## config.mk

```make
export PLATFORM = asap7
export DESIGN_NAME = id_ex_stage
export DESIGN_NICKNAME = d
export VERILOG_FILES = /design/src/rtl/id_ex_stage_pkg.sv /design/src/rtl/id_ex_stage_load_use_detect.sv /design/src/rtl/id_ex_stage.sv
export SDC_FILE = /design/constraint.sdc
export NUM_CORES = 1
export LEC_CHECK = 0
export BUFFER_PORTS_ARGS = -buffer_cell BUFx2_ASAP7_75t_R
export CAP_MARGIN = 0
export CORE_ASPECT_RATIO = 0.6
export CORE_UTILIZATION = 30
export CORNER = WC
export CTS_CLUSTER_DIAMETER = 20
export DETAILED_ROUTE_END_ITERATION = 6
export PLACE_DENSITY = 0.62
export SLEW_MARGIN = 20
export SYNTH_ARGS = -nofsm -noshare
export SYNTH_HDL_FRONTEND = slang
export SYNTH_SLANG_ARGS = --single-unit
```

## constraint.sdc

```tcl
# times in ps, capacitances in fF
create_clock -name clk -period 1746 [get_ports clk]
set_clock_uncertainty 15 [all_clocks]
set_input_delay 87.3 -clock clk [delete_from_list [all_inputs] [get_ports clk]]
set_output_delay 87.3 -clock clk [all_outputs]
set_load 0.5 [all_outputs]
```

## src/rtl/id_ex_stage_pkg.sv

```systemverilog
// Shared control-vector layout and opcode constants for the control unit and the ID/EX stage.
// Bit 13 of the control vector is reserved and travels through the pipeline untouched.
package id_ex_stage_pkg;

    localparam int XLEN      = 32;
    localparam int REG_IDX_W = 5;
    localparam int FUNCT_W   = 4;
    localparam int CTRL_W    = 14;

    // Control-vector bit offsets
    localparam int CTRL_JUMP       = 0;
    localparam int CTRL_BRANCH     = 1;
    localparam int CTRL_MEMWRITE   = 2;
    localparam int CTRL_MEMREAD    = 3;
    localparam int CTRL_REGWRITE   = 4;
    localparam int CTRL_ALUSRC     = 5;
    localparam int CTRL_REGSRC_LSB = 6;
    localparam int CTRL_ALUOP_LSB  = 8;
    localparam int CTRL_VREG_RD    = 10;
    localparam int CTRL_VREG_RS1   = 11;
    localparam int CTRL_VREG_RS2   = 12;

    typedef struct packed {
        logic       rsvd;
        logic [2:0] valid_reg;   // {rs2, rs1, rd}
        logic [1:0] alu_op;
        logic [1:0] reg_src;
        logic       alu_src;
        logic       reg_write;
        logic       mem_read;
        logic       mem_write;
        logic       branch;
        logic       jump;
    } ctrl_t;

    localparam logic [6:0] OPC_LOAD   = 7'b0000011;
    localparam logic [6:0] OPC_STORE  = 7'b0100011;
    localparam logic [6:0] OPC_OP_IMM = 7'b0010011;
    localparam logic [6:0] OPC_OP     = 7'b0110011;
    localparam logic [6:0] OPC_LUI    = 7'b0110111;
    localparam logic [6:0] OPC_AUIPC  = 7'b0010111;
    localparam logic [6:0] OPC_BRANCH = 7'b1100011;
    localparam logic [6:0] OPC_JAL    = 7'b1101111;
    localparam logic [6:0] OPC_JALR   = 7'b1100111;

endpackage

```

## src/rtl/id_ex_stage_load_use_detect.sv

```systemverilog
// Combinational load-use hazard: a load in EX whose rd feeds a source register the decode
// instruction actually reads. Writes to x0 and unused source fields never count.
module load_use_detect
    import id_ex_stage_pkg::*;
(
    input  logic                 ex_valid,
    input  logic                 ex_mem_read,
    input  logic [REG_IDX_W-1:0] ex_rd,
    input  logic                 id_valid,
    input  logic                 id_use_rs1,
    input  logic                 id_use_rs2,
    input  logic [REG_IDX_W-1:0] id_rs1,
    input  logic [REG_IDX_W-1:0] id_rs2,
    output logic                 load_use
);

    logic rs1_match;
    logic rs2_match;

    assign rs1_match = id_use_rs1 && (id_rs1 == ex_rd);
    assign rs2_match = id_use_rs2 && (id_rs2 == ex_rd);

    assign load_use = ex_valid && ex_mem_read && (ex_rd != '0) && id_valid
                      && (rs1_match || rs2_match);

endmodule

```

## src/rtl/id_ex_stage.sv

```systemverilog
// ID/EX pipeline register with load-use bubble insertion, flush and a saturating stall counter.
// Latency 1 cycle; holds while EX stalls, decode sees id_ready low on stall, hazard, flush or reset.
module id_ex_stage
    import id_ex_stage_pkg::*;
(
    input  logic                 clk,
    input  logic                 rst,
    input  logic                 id_valid,
    output logic                 id_ready,
    input  logic [CTRL_W-1:0]    id_ctrl,
    input  logic [REG_IDX_W-1:0] id_rs1,
    input  logic [REG_IDX_W-1:0] id_rs2,
    input  logic [REG_IDX_W-1:0] id_rd,
    input  logic [XLEN-1:0]      id_pc,
    input  logic [XLEN-1:0]      id_rs1_data,
    input  logic [XLEN-1:0]      id_rs2_data,
    input  logic [XLEN-1:0]      id_imm,
    input  logic [FUNCT_W-1:0]   id_funct,
    input  logic                 flush,
    input  logic                 ex_ready,
    output logic                 ex_valid,
    output logic [CTRL_W-1:0]    ex_ctrl,
    output logic [REG_IDX_W-1:0] ex_rs1,
    output logic [REG_IDX_W-1:0] ex_rs2,
    output logic [REG_IDX_W-1:0] ex_rd,
    output logic [XLEN-1:0]      ex_pc,
    output logic [XLEN-1:0]      ex_rs1_data,
    output logic [XLEN-1:0]      ex_rs2_data,
    output logic [XLEN-1:0]      ex_imm,
    output logic [FUNCT_W-1:0]   ex_funct,
    output logic                 load_use_stall,
    output logic [31:0]          stall_count
);

    logic        hazard;
    logic        ex_free;
    logic        accept;
    logic [31:0] stall_cnt_q;

    load_use_detect u_load_use_detect (
        .ex_valid    (ex_valid),
        .ex_mem_read (ex_ctrl[CTRL_MEMREAD]),
        .ex_rd       (ex_rd),
        .id_valid    (id_valid),
        .id_use_rs1  (id_ctrl[CTRL_VREG_RS1]),
        .id_use_rs2  (id_ctrl[CTRL_VREG_RS2]),
        .id_rs1      (id_rs1),
        .id_rs2      (id_rs2),
        .load_use    (hazard)
    );

    assign load_use_stall = hazard;
    assign ex_free        = !ex_valid || ex_ready;
    assign id_ready       = !rst && ex_free && !hazard && !flush;
    assign accept         = id_valid && id_ready;

    // Priority: reset, flush, new instruction, drain to bubble; otherwise hold for EX.
    always_ff @(posedge clk) begin
        if (rst) begin
            ex_valid    <= 1'b0;
            ex_ctrl     <= '0;
            ex_rs1      <= '0;
            ex_rs2      <= '0;
            ex_rd       <= '0;
            ex_pc       <= '0;
            ex_rs1_data <= '0;
            ex_rs2_data <= '0;
            ex_imm      <= '0;
            ex_funct    <= '0;
        end else if (flush) begin
            ex_valid <= 1'b0;
            ex_ctrl  <= '0;
        end else if (accept) begin
            ex_valid    <= 1'b1;
            ex_ctrl     <= id_ctrl;
            ex_rs1      <= id_rs1;
            ex_rs2      <= id_rs2;
            ex_rd       <= id_rd;
            ex_pc       <= id_pc;
            ex_rs1_data <= id_rs1_data;
            ex_rs2_data <= id_rs2_data;
            ex_imm      <= id_imm;
            ex_funct    <= id_funct;
        end else if (ex_free) begin
            // Bubble: clearing ctrl keeps writes/branches from leaking out of an empty slot.
            ex_valid <= 1'b0;
            ex_ctrl  <= '0;
        end
    end

    always_ff @(posedge clk) begin
        if (rst) begin
            stall_cnt_q <= '0;
        end else if (hazard && (stall_cnt_q != 32'hFFFF_FFFF)) begin
            stall_cnt_q <= stall_cnt_q + 32'd1;
        end
    end

    assign stall_count = stall_cnt_q;

endmodule

```

Yosys cells after proc, flatten, opt, wreduce, memory -nomap -nowiden. Index checks and enable logic that the tools add are counted.

Flip-flop bits (word level): 194. Latch bits: 0. RAM bits: 0. Memory bits (read-only): 0. Input bits: 166. Word-level logic and storage cells: 41. Memories kept: 0.

Add/sub/neg operators: 1. Multipliers: 0. Divide/modulo/power cells: 0. $lt $le $gt $ge: 0. Equal/unequal tests: 3. Shift operators: 0. Muxes and demuxes: 4. Bitwise operators: 1. Reductions and logical operators: 21.

Operator list (count): 32-bit by 1-bit adder with 32-bit output (second input constant) (1); 32-bit != test (second input constant) (1); 14-bit two-way mux (2); 1-bit logical AND (11); 5-bit equality test (2); 5-bit nonzero test (1); 1-bit logical NOT (4); 1-bit logical OR (2); 1-bit two-way mux (2); 2-bit AND reduction (1); 2-bit nonzero test (1); 2-bit OR reduction (1); 1-bit inverter (1).

Depth between registers and ports, before layout. Gate-level depths: netlist of run 1.

Depth after elaboration: 9. Mapped depth: 9. Mapped depth without buffers: 6.

Cells and area by module. Synthesis of run 1 repeated with hierarchy kept, for this count alone.

Cell total of the unflattened synthesis: 1099. Area, all modules: 132.416 um^2.

Modules (own cells, without submodules): id_ex_stage (instances 1, cells an instance 1082, area an instance 130.083 um^2, seq. area each 56.570 um^2); load_use_detect (instances 1, cells an instance 17, area an instance 2.333 um^2, seq. area each 0.000 um^2).

Least setup slack after synthesis of run 1. No wires, ideal clock.

Path kind: reg-to-reg. Start: register stall_cnt_q[0] (netlist: stall_count[0]). End: register stall_cnt_q[8] (netlist: stall_count[8]). Setup time: 29.2 ps. Arrival: 530.0 ps. Required time: 1701.8 ps. Path slack: 1171.9 ps. Stages on the path, launching flop included: 9. Buffers on the path: 2. Cells stage by stage: DFFHQNx1 -> OR4x1 -> OR5x1 -> BUFx3 -> OR4x1 -> NAND3x1 -> BUFx3 -> OR3x1 -> AND3x2.

Cells in the longest elaborated chain, start to end: 2.

Ends and longest elaborated chain: start, declared (line id_ex_stage.sv:38) `logic [31:0] stall_cnt_q;`; start signal, assigned (line id_ex_stage.sv:95) `stall_cnt_q <= stall_cnt_q + 32'd1;`; branches (longest 2 deep; another with 32-bit by 1-bit adder with 32-bit output).

Several ways; the timed one is not identified. A chain may end at the register's enable or synchronous reset.

Final worst setup path of run 1.
Start: register ex_rd[4]. End: register ex_funct[2].

Cells in the longest elaborated chain, start to end: 9.

Ends and longest elaborated chain: start, declared (line id_ex_stage.sv:25) `output logic [REG_IDX_W-1:0] ex_rd,`; start signal, assigned (line id_ex_stage.sv:78) `ex_rd <= id_rd;`; 5-bit equality test (tied with other cells) (line id_ex_stage_load_use_detect.sv:20) `assign rs1_match = id_use_rs1 && (id_rs1 == ex_rd);`; 1-bit logical AND, on equally long branches (line id_ex_stage_load_use_detect.sv:20, id_ex_stage_load_use_detect.sv:21, id_ex_stage_load_use_detect.sv:23); 1-bit logical OR or 1-bit logical AND (tied branches) (line id_ex_stage_load_use_detect.sv:24, id_ex_stage_load_use_detect.sv:23); 1-bit logical AND * (line id_ex_stage_load_use_detect.sv:24) `&& (rs1_match || rs2_match);`; 1-bit logical NOT * (line id_ex_stage.sv:54) `assign id_ready = !rst && ex_free && !hazard && !flush;`; 1-bit logical AND * (2 in a row) (line id_ex_stage.sv:54); 1-bit logical AND * (line id_ex_stage.sv:55) `assign accept = id_valid && id_ready;`; 2-bit AND reduction (no source line) *; end signal, assigned (line id_ex_stage.sv:83) `ex_funct <= id_funct;`; end, declared (line id_ex_stage.sv:30) `output logic [FUNCT_W-1:0] ex_funct,`.

Mark *: on every way between the ends. The rest lies on a longest branch, timed or not.

==> reports/metrics.cfg, run 1 <==
[yosys]
synth_seq_cells = 194
synth_area_per_cell_um2 = 0.127
yosysUniqueCellTypes = 27
ys_warn_count = 1
synth-seq-area-share_pct = 47.6
synth_fp_nets = 1100
syn_area_um2 = 119
syn_inst = 934

[critical_path]
path_class = reg -> reg
start_kind = flip-flop
cp_cell_sequence = XOR2x2 > AND4x1 > AO32x1 > AOI211x1 > BUFx2 > AND2x2 > BUFx5 > BUFx16f > BUFx2 > BUFx10 > OA21x2
required_ps = 1835
cp_common_cell = BUFx2
crit_path_end_kind = flip-flop
cp.arrival_ps = 815
slowest_delay_ps = 96
cp_slowest_cell = DFFHQNx1
critPathMaxFanout = 36

[detailed_routing]
antenna_left = 0
drcViolationCount = 0
avgViaCountPerCell = 6.56
dr_wl_m4_um = 293
vias = 9273
wl_per_cell_um = 2.28
drtPass1Iterations = 4
wl_m2_um = 1230
initialDrtViolationCount = 157
drt-total-wl_um = 3230
wl_m3_um = 1420

[floorplan]
start_util_pct = 30.6
die_height_um = 17.4
row_count = 56
core_um2 = 388
top_level_ports = 362
die_x_um = 27.7
die_area_um2 = 482

[clock_network]
ctsResizeCount = 0
clock_latency_ps = 116
htree_levels = 4
clk_pin_slew_ps = 23
cts_buffers = 17
cts_root_buffer = BUFx8
cts_setup_buffers = 0
clockBufferDepth = 2
clock_sinks = 194
cts_tree = built

[cells_and_area]
diodes = 0
nNetsFinal = 1428
syn_to_final_growth_pct = 29.9
mostFrequentLayoutCell = BUFx2
layout-drive-gt1-share_pct = 59.4
layout_common_cells = BUFx2, OA21x2, INVx1, DFFHQNx1, AO21x1
nFillCells = 1976
finalInstanceArea_um2 = 154
utilization_pct = 39.8

[global_route]
grt_use_total_pct = 7.96
gr-total-overflow = 0
grt_pass1_wl_um = 4810
first_global_vias = 8944
grt_max_degree = 104

[sta]
max_freq_mhz = 1380
fin_crit_sh_pct = 41.6
slew_viol_final = 0
fin_crit_ps = 726
worst_slew_pin_slew_ps = 226
hold_violations = 0
rsz0062_at_grt = no
holdWs_ps = 16.3
relSlewSlack_pct = 29.5
setup_viol = 0
fin_tns_setup_ps = 0

[power]
swShare_pct = 21.6
seqPwrFrac_pct = 43.8
p_comb_share_pct = 12.6
vdd_ir_drop_max_mv = 0.793
leakagePower_uw = 2.16
switchingPower_uw = 55.0
p_per_area_nw_per_um2 = 1650
internal_power_uw = 197
clkPwrFrac_pct = 43.6

[min_path]
hp-class = in -> reg

[flow_run]
maxCapViolCount = 0

[placement]
dp_hpwl_um = 2390
dpl_cell_area_um2 = 144
gp_congestion = 0.567
numPortBuffers = 361

[run_status]
outcome = finished clean

## routing by layer
layer	global-route usage, %	share of wire, %
M2	16.7	38
M3	14.7	44
M4	3.90	9.1
M5	4.14	9.0
M6	0	0
M7	0	0.062
## worst max-delay path: cells and delay by family, from the launching register on
kind                      cells  cell delay, ps
xor gates and xnor gates      1              59
DFF                           1              96
and+or+nand+nor               2              95
AOI/OAI and AO/OA             3             138
buffers and inverters         5             300
## synth_stat cells (all sizes together)
library cell / number / area share [%]
AND2: 5 / 0.37
AND3: 16 / 1.2
AND4: 4 / 0.34
AND5: 6 / 0.59
AO21: 23 / 1.7
AO31: 1 / 0.20
AO32: 15 / 1.5
AOI21: 3 / 0.29
AOI211: 3 / 0.44
BUF: 85 / 5.4
DFFHQN: 194 / 48
INV: 197 / 7.3
NAND2: 5 / 0.37
NAND3: 1 / 0.13
NOR2: 18 / 1.3
NOR3: 1 / 0.13
OA21: 303 / 26
OA211: 6 / 0.59
OAI21: 4 / 0.39
OR2: 3 / 0.22
OR3: 12 / 0.88
OR4: 14 / 1.2
OR5: 5 / 0.49
XOR2: 10 / 1.3
## repair_timing
item / in CTS / in global routing
setup endpoints to repair: 0 / 0
hold buffers: 15 / 0
hold endpoints to repair: 15 / 0
## stage by stage
stage                     total power [µW]  setup WS [ps]  cells
after floorplan                        133           1172    934
after global placement                 145            925   1359
after detailed placement               146            971   1361
after CTS                              256            973   1405
after global routing                   261            988   1413
final                                  254           1020   1413
## area by class of cell
cell class	instances	area (µm²)	area share, %
timing repair buffer	394	30.4	19.7
tap	141	4.11	2.66
clock buffer	25	7.10	4.60
inverter	197	8.66	5.61
clock inverter	4	0.379	0.246
sequential	194	56.6	36.6
multi-input combinational	458	47.2	30.6
## cells by family (layout without fill, tap and decap cells)
family                    after synthesis  count (layout)  share of synthesized area (%)
and+or+nand+nor                        90              90                           7.26
xor gates and xnor gates               10              10                           1.35
AOI/OAI and AO/OA                     358             358                           31.1
DFF                                   194             194                           47.6
buffers and inverters                 282             620                           12.7
## power by group through the flow
stage | Combinational, µW | Sequential [µW] | Clock, µW
floorplan | 19.0 | 114 | 0
global placement | 30.8 | 115 | 0
detailed placement | 31.0 | 115 | 0
CTS | 31.6 | 111 | 113
global route | 33.8 | 111 | 116
finish | 32.1 | 111 | 111
## state kept, by name, summed over array words and instances, names as in the netlist, 14 cells and up
register,flops
ex_imm,32
stall_count,32
ex_rs1_data,32
ex_rs2_data,32
ex_pc,32
ex_ctrl,14
## worst paths after layout
path                          startpoint  slack, ps                           to  cells after the start
min                                  rst         16  stall_count[4]$_SDFFE_PP0P_                      2
max reg2reg        ex_rd[4]$_SDFFE_PP0P_       1020     ex_funct[2]$_SDFFE_PP0P_                     11
max                ex_rd[4]$_SDFFE_PP0P_       1020     ex_funct[2]$_SDFFE_PP0P_                     11
min reg2reg  stall_count[9]$_SDFFE_PP0P_         70  stall_count[9]$_SDFFE_PP0P_                      1
Note: power is estimated with default switching activity, not from simulation.
==> inputs of run 2 (changes only) <==
--- a/config.mk
+++ b/config.mk
@@ -5,6 +5,7 @@
 export SDC_FILE = /design/constraint.sdc
 export NUM_CORES = 1
 export LEC_CHECK = 0
+export ABC_AREA = 1
 export BUFFER_PORTS_ARGS = -buffer_cell BUFx2_ASAP7_75t_R
 export CAP_MARGIN = 0
 export CORE_ASPECT_RATIO = 0.6
@@ -12,7 +13,7 @@
 export CORNER = WC
 export CTS_CLUSTER_DIAMETER = 20
 export DETAILED_ROUTE_END_ITERATION = 6
-export PLACE_DENSITY = 0.62
+export PLACE_DENSITY = 0.6
 export SLEW_MARGIN = 20
 export SYNTH_ARGS = -nofsm -noshare
 export SYNTH_HDL_FRONTEND = slang
==> constraint.sdc (replaced) <==
# times in ps, capacitances in fF
create_clock -name clk -period 687 [get_ports clk]
set_clock_uncertainty 15 [all_clocks]
set_input_delay 34.35 -clock clk [delete_from_list [all_inputs] [get_ports clk]]
set_output_delay 34.35 -clock clk [all_outputs]
set_load 0.5 [all_outputs]
==> run 2 against run 1 <==
- count of clock-buffer cells in the layout down 3
- flip-flop and latch count stayed put
- synthesized cell count grew 35%
- hold slack got worse by 15 ps
- critical path depth fell by 3
- final cell count up 60%
- clock power grew 140%
- area after synthesis increased by 41%
- sequential power is 150% higher
- power grew to 2.6 times the previous value
==> reports/metrics.cfg, run 2 <==
[placement]
numPortBuffers = 361
gp_congestion = 0.560
dpl_cell_area_um2 = 194
dp_hpwl_um = 3190

[cells_and_area]
mostFrequentLayoutCell = BUFx2
syn_to_final_growth_pct = 42.6
diodes = 0
seq_area_um2 = 56.6
layout-drive-gt1-share_pct = 47.8
nNetsFinal = 2247
nFillCells = 2647
finalInstanceArea_um2 = 238
layout_common_cells = BUFx2, INVx1, AOI21x1, DFFHQNx1, NAND3x1
multiInputGateArea_um2 = 92.6

[flow_run]
maxCapViolCount = 0

[sta]
worst_slew_pin_slew_ps = 235
setup_viol = 0
holdWs_ps = 1.73
fin_crit_sh_pct = 94.3
slew_viol_final = 0
relSlewSlack_pct = 26.4
fin_crit_ps = 648
max_freq_mhz = 1540
hold_violations = 0

[yosys]
yosysUniqueCellTypes = 29
synth_most_common_cell = INVx1
synth_commonest_cells = INVx1, AOI21x1, DFFHQNx1
syn_inst = 1257
synth_seq_cells = 194
ys_top_cells_by_area = DFFHQNx1, NAND3x1, AOI21x1, OAI21x1, INVx1
synth_area_per_cell_um2 = 0.133
async_reset_ff_share_pct = 0
ys_warn_count = 1
synthFlopType = DFFHQNx1
synth-seq-area-share_pct = 33.8
synth_fp_nets = 1423
yosys.area.top_type_share_pct = 33.8
synth_top_area_cell = DFFHQNx1
syn_area_um2 = 167

[clock_network]
htree_levels = 4
cts_setup_buffers = 0
cts_tree = built
clock_latency_ps = 117
clock_sinks = 194
cts_root_buffer = BUFx8
clk_pin_slew_ps = 22
clockBufferDepth = 2
cts_buffers = 17

[global_route]
grt_use_total_pct = 8.27
gr-total-overflow = 0
grt_pass1_wl_um = 6850
grt_max_degree = 60
first_global_vias = 13100

[critical_path]
timing.rr.start = ex_valid$_SDFFE_PP0P_
cp-startpoint = ex_valid$_SDFFE_PP0P_
required_ps = 638
crit_path_end_kind = primary output
path_class = reg -> out
start_kind = flip-flop
critPathMaxFanout = 25
rrSetupSlack_ps = 83
cp.arrival_ps = 599

[power]
vdd_ir_drop_max_mv = 1.95
switchingPower_uw = 180
clkPwrFrac_pct = 39.9
p_comb_share_pct = 18.5
internal_power_uw = 479
p_per_area_nw_per_um2 = 2780
swShare_pct = 27.2
seqPwrFrac_pct = 41.7
power_uw = 663
leakagePower_uw = 2.99

[detailed_routing]
avgViaCountPerCell = 6.36
drtPass1Iterations = 4
wl_m3_um = 2140
vias = 14400
drt-total-wl_um = 4630
wl_per_cell_um = 2.05
antenna_left = 0
dr_wl_m4_um = 484
initialDrtViolationCount = 127
wl_m2_um = 1780
drcViolationCount = 0

[floorplan]
start_util_pct = 30.4
die_area_um2 = 659
top_level_ports = 362
die_height_um = 20.3
core_um2 = 550
die_x_um = 32.5
row_count = 67

[run_status]
outcome = finished clean

[min_path]
hp-start = id_rs2_data[26]
hp-class = in -> reg

-- run 2: cell types whose count changed after synthesis, moves of 18 or more --
cell     change
NAND2x1     +69
OA21x2     -303
AOI21x1    +197
AO21x1      -19
NOR2x1      +28
OAI21x1    +157
BUFx3       +19
NAND3x1    +168
XOR2x2      +18
BUFx2       -19
-- run 2: area by class of cell --
type / count / share of cell area, %
inverters: 216 / 4.06
flip-flops and latches: 194 / 23.7
clock buffers: 22 / 2.51
well taps: 168 / 2.06
clock inverters: 9 / 0.459
multi-input cells: 748 / 38.8
repair buffers: 904 / 28.4
-- run 2: final timing paths --
check / to / depth (start not counted)
worst max-delay path: id_ready / 8
worst min-delay path: ex_rs2_data[26]$_SDFFE_PP0P_ / 5
worst max register to register: ex_pc[17]$_SDFFE_PP0P_ / 11
worst min register to register: ex_rs1_data[19]$_SDFFE_PP0P_ / 3
-- run 2: critical path, stage by stage, from the launching register on --
cell	delay, ps
DFFHQNx1	85
BUFx2	69
OR2x2	53
AND3x1	47
INVx1	21
AOI21x1	31
BUFx2	52
BUFx6f	64
BUFx2	48
-- run 2: stage by stage --
stage	TNS [ps]	setup slack, ps	std cells	util (%)
final	0	38.9	2261	43.3
after global routing	-0.918	-0.918	2261	43.3
after CTS	0	1.19	2097	41.2
after detailed placement	0	110	1716	35.2
after global placement	0	117	1714	35.1
after floorplan	0	186	1257	-
-- run 2: repair_timing --
| action | in CTS | in global routing |
|---|---|---|
| endpoints found under the hold margin | 176 | 76 |
| gates resized for setup | 0 | 1 |
| hold buffers | 350 | 164 |
| setup endpoints to repair | 0 | 1 |
-- run 2: cell families (layout without fill, tap and decap cells) --
kind of cell              count (synthesis)  count (layout)  share of synthesized area, %
AOI/OAI and AO/OA                       365             365                          25.4
xor gates and xnor gates                 38              38                          3.65
buffers and inverters                   315            1151                          10.8
and+or+nand+nor                         345             345                          26.3
DFF                                     194             194                          33.8
-- run 2: per-layer routing --
metal | up-vias | global-route usage, % | share of wire [%]
M6 | 0 | 0 | 0
M4 | 246 | 3.39 | 10
M5 | 0 | 3.04 | 4.9
M2 | 7644 | 18.9 | 38
M3 | 802 | 15.3 | 46
M7 | - | 0 | 0
M1 | 5692 | - | -
-- run 2: power groups by stage --
stage / sequential (µW) / combinational (µW) / clock, µW
finish: 276 / 122 / 264
CTS: 276 / 112 / 270
global placement: 285 / 89.6 / 0
detailed placement: 285 / 90.8 / 0
global route: 276 / 128 / 277
floorplan: 284 / 60.5 / 0
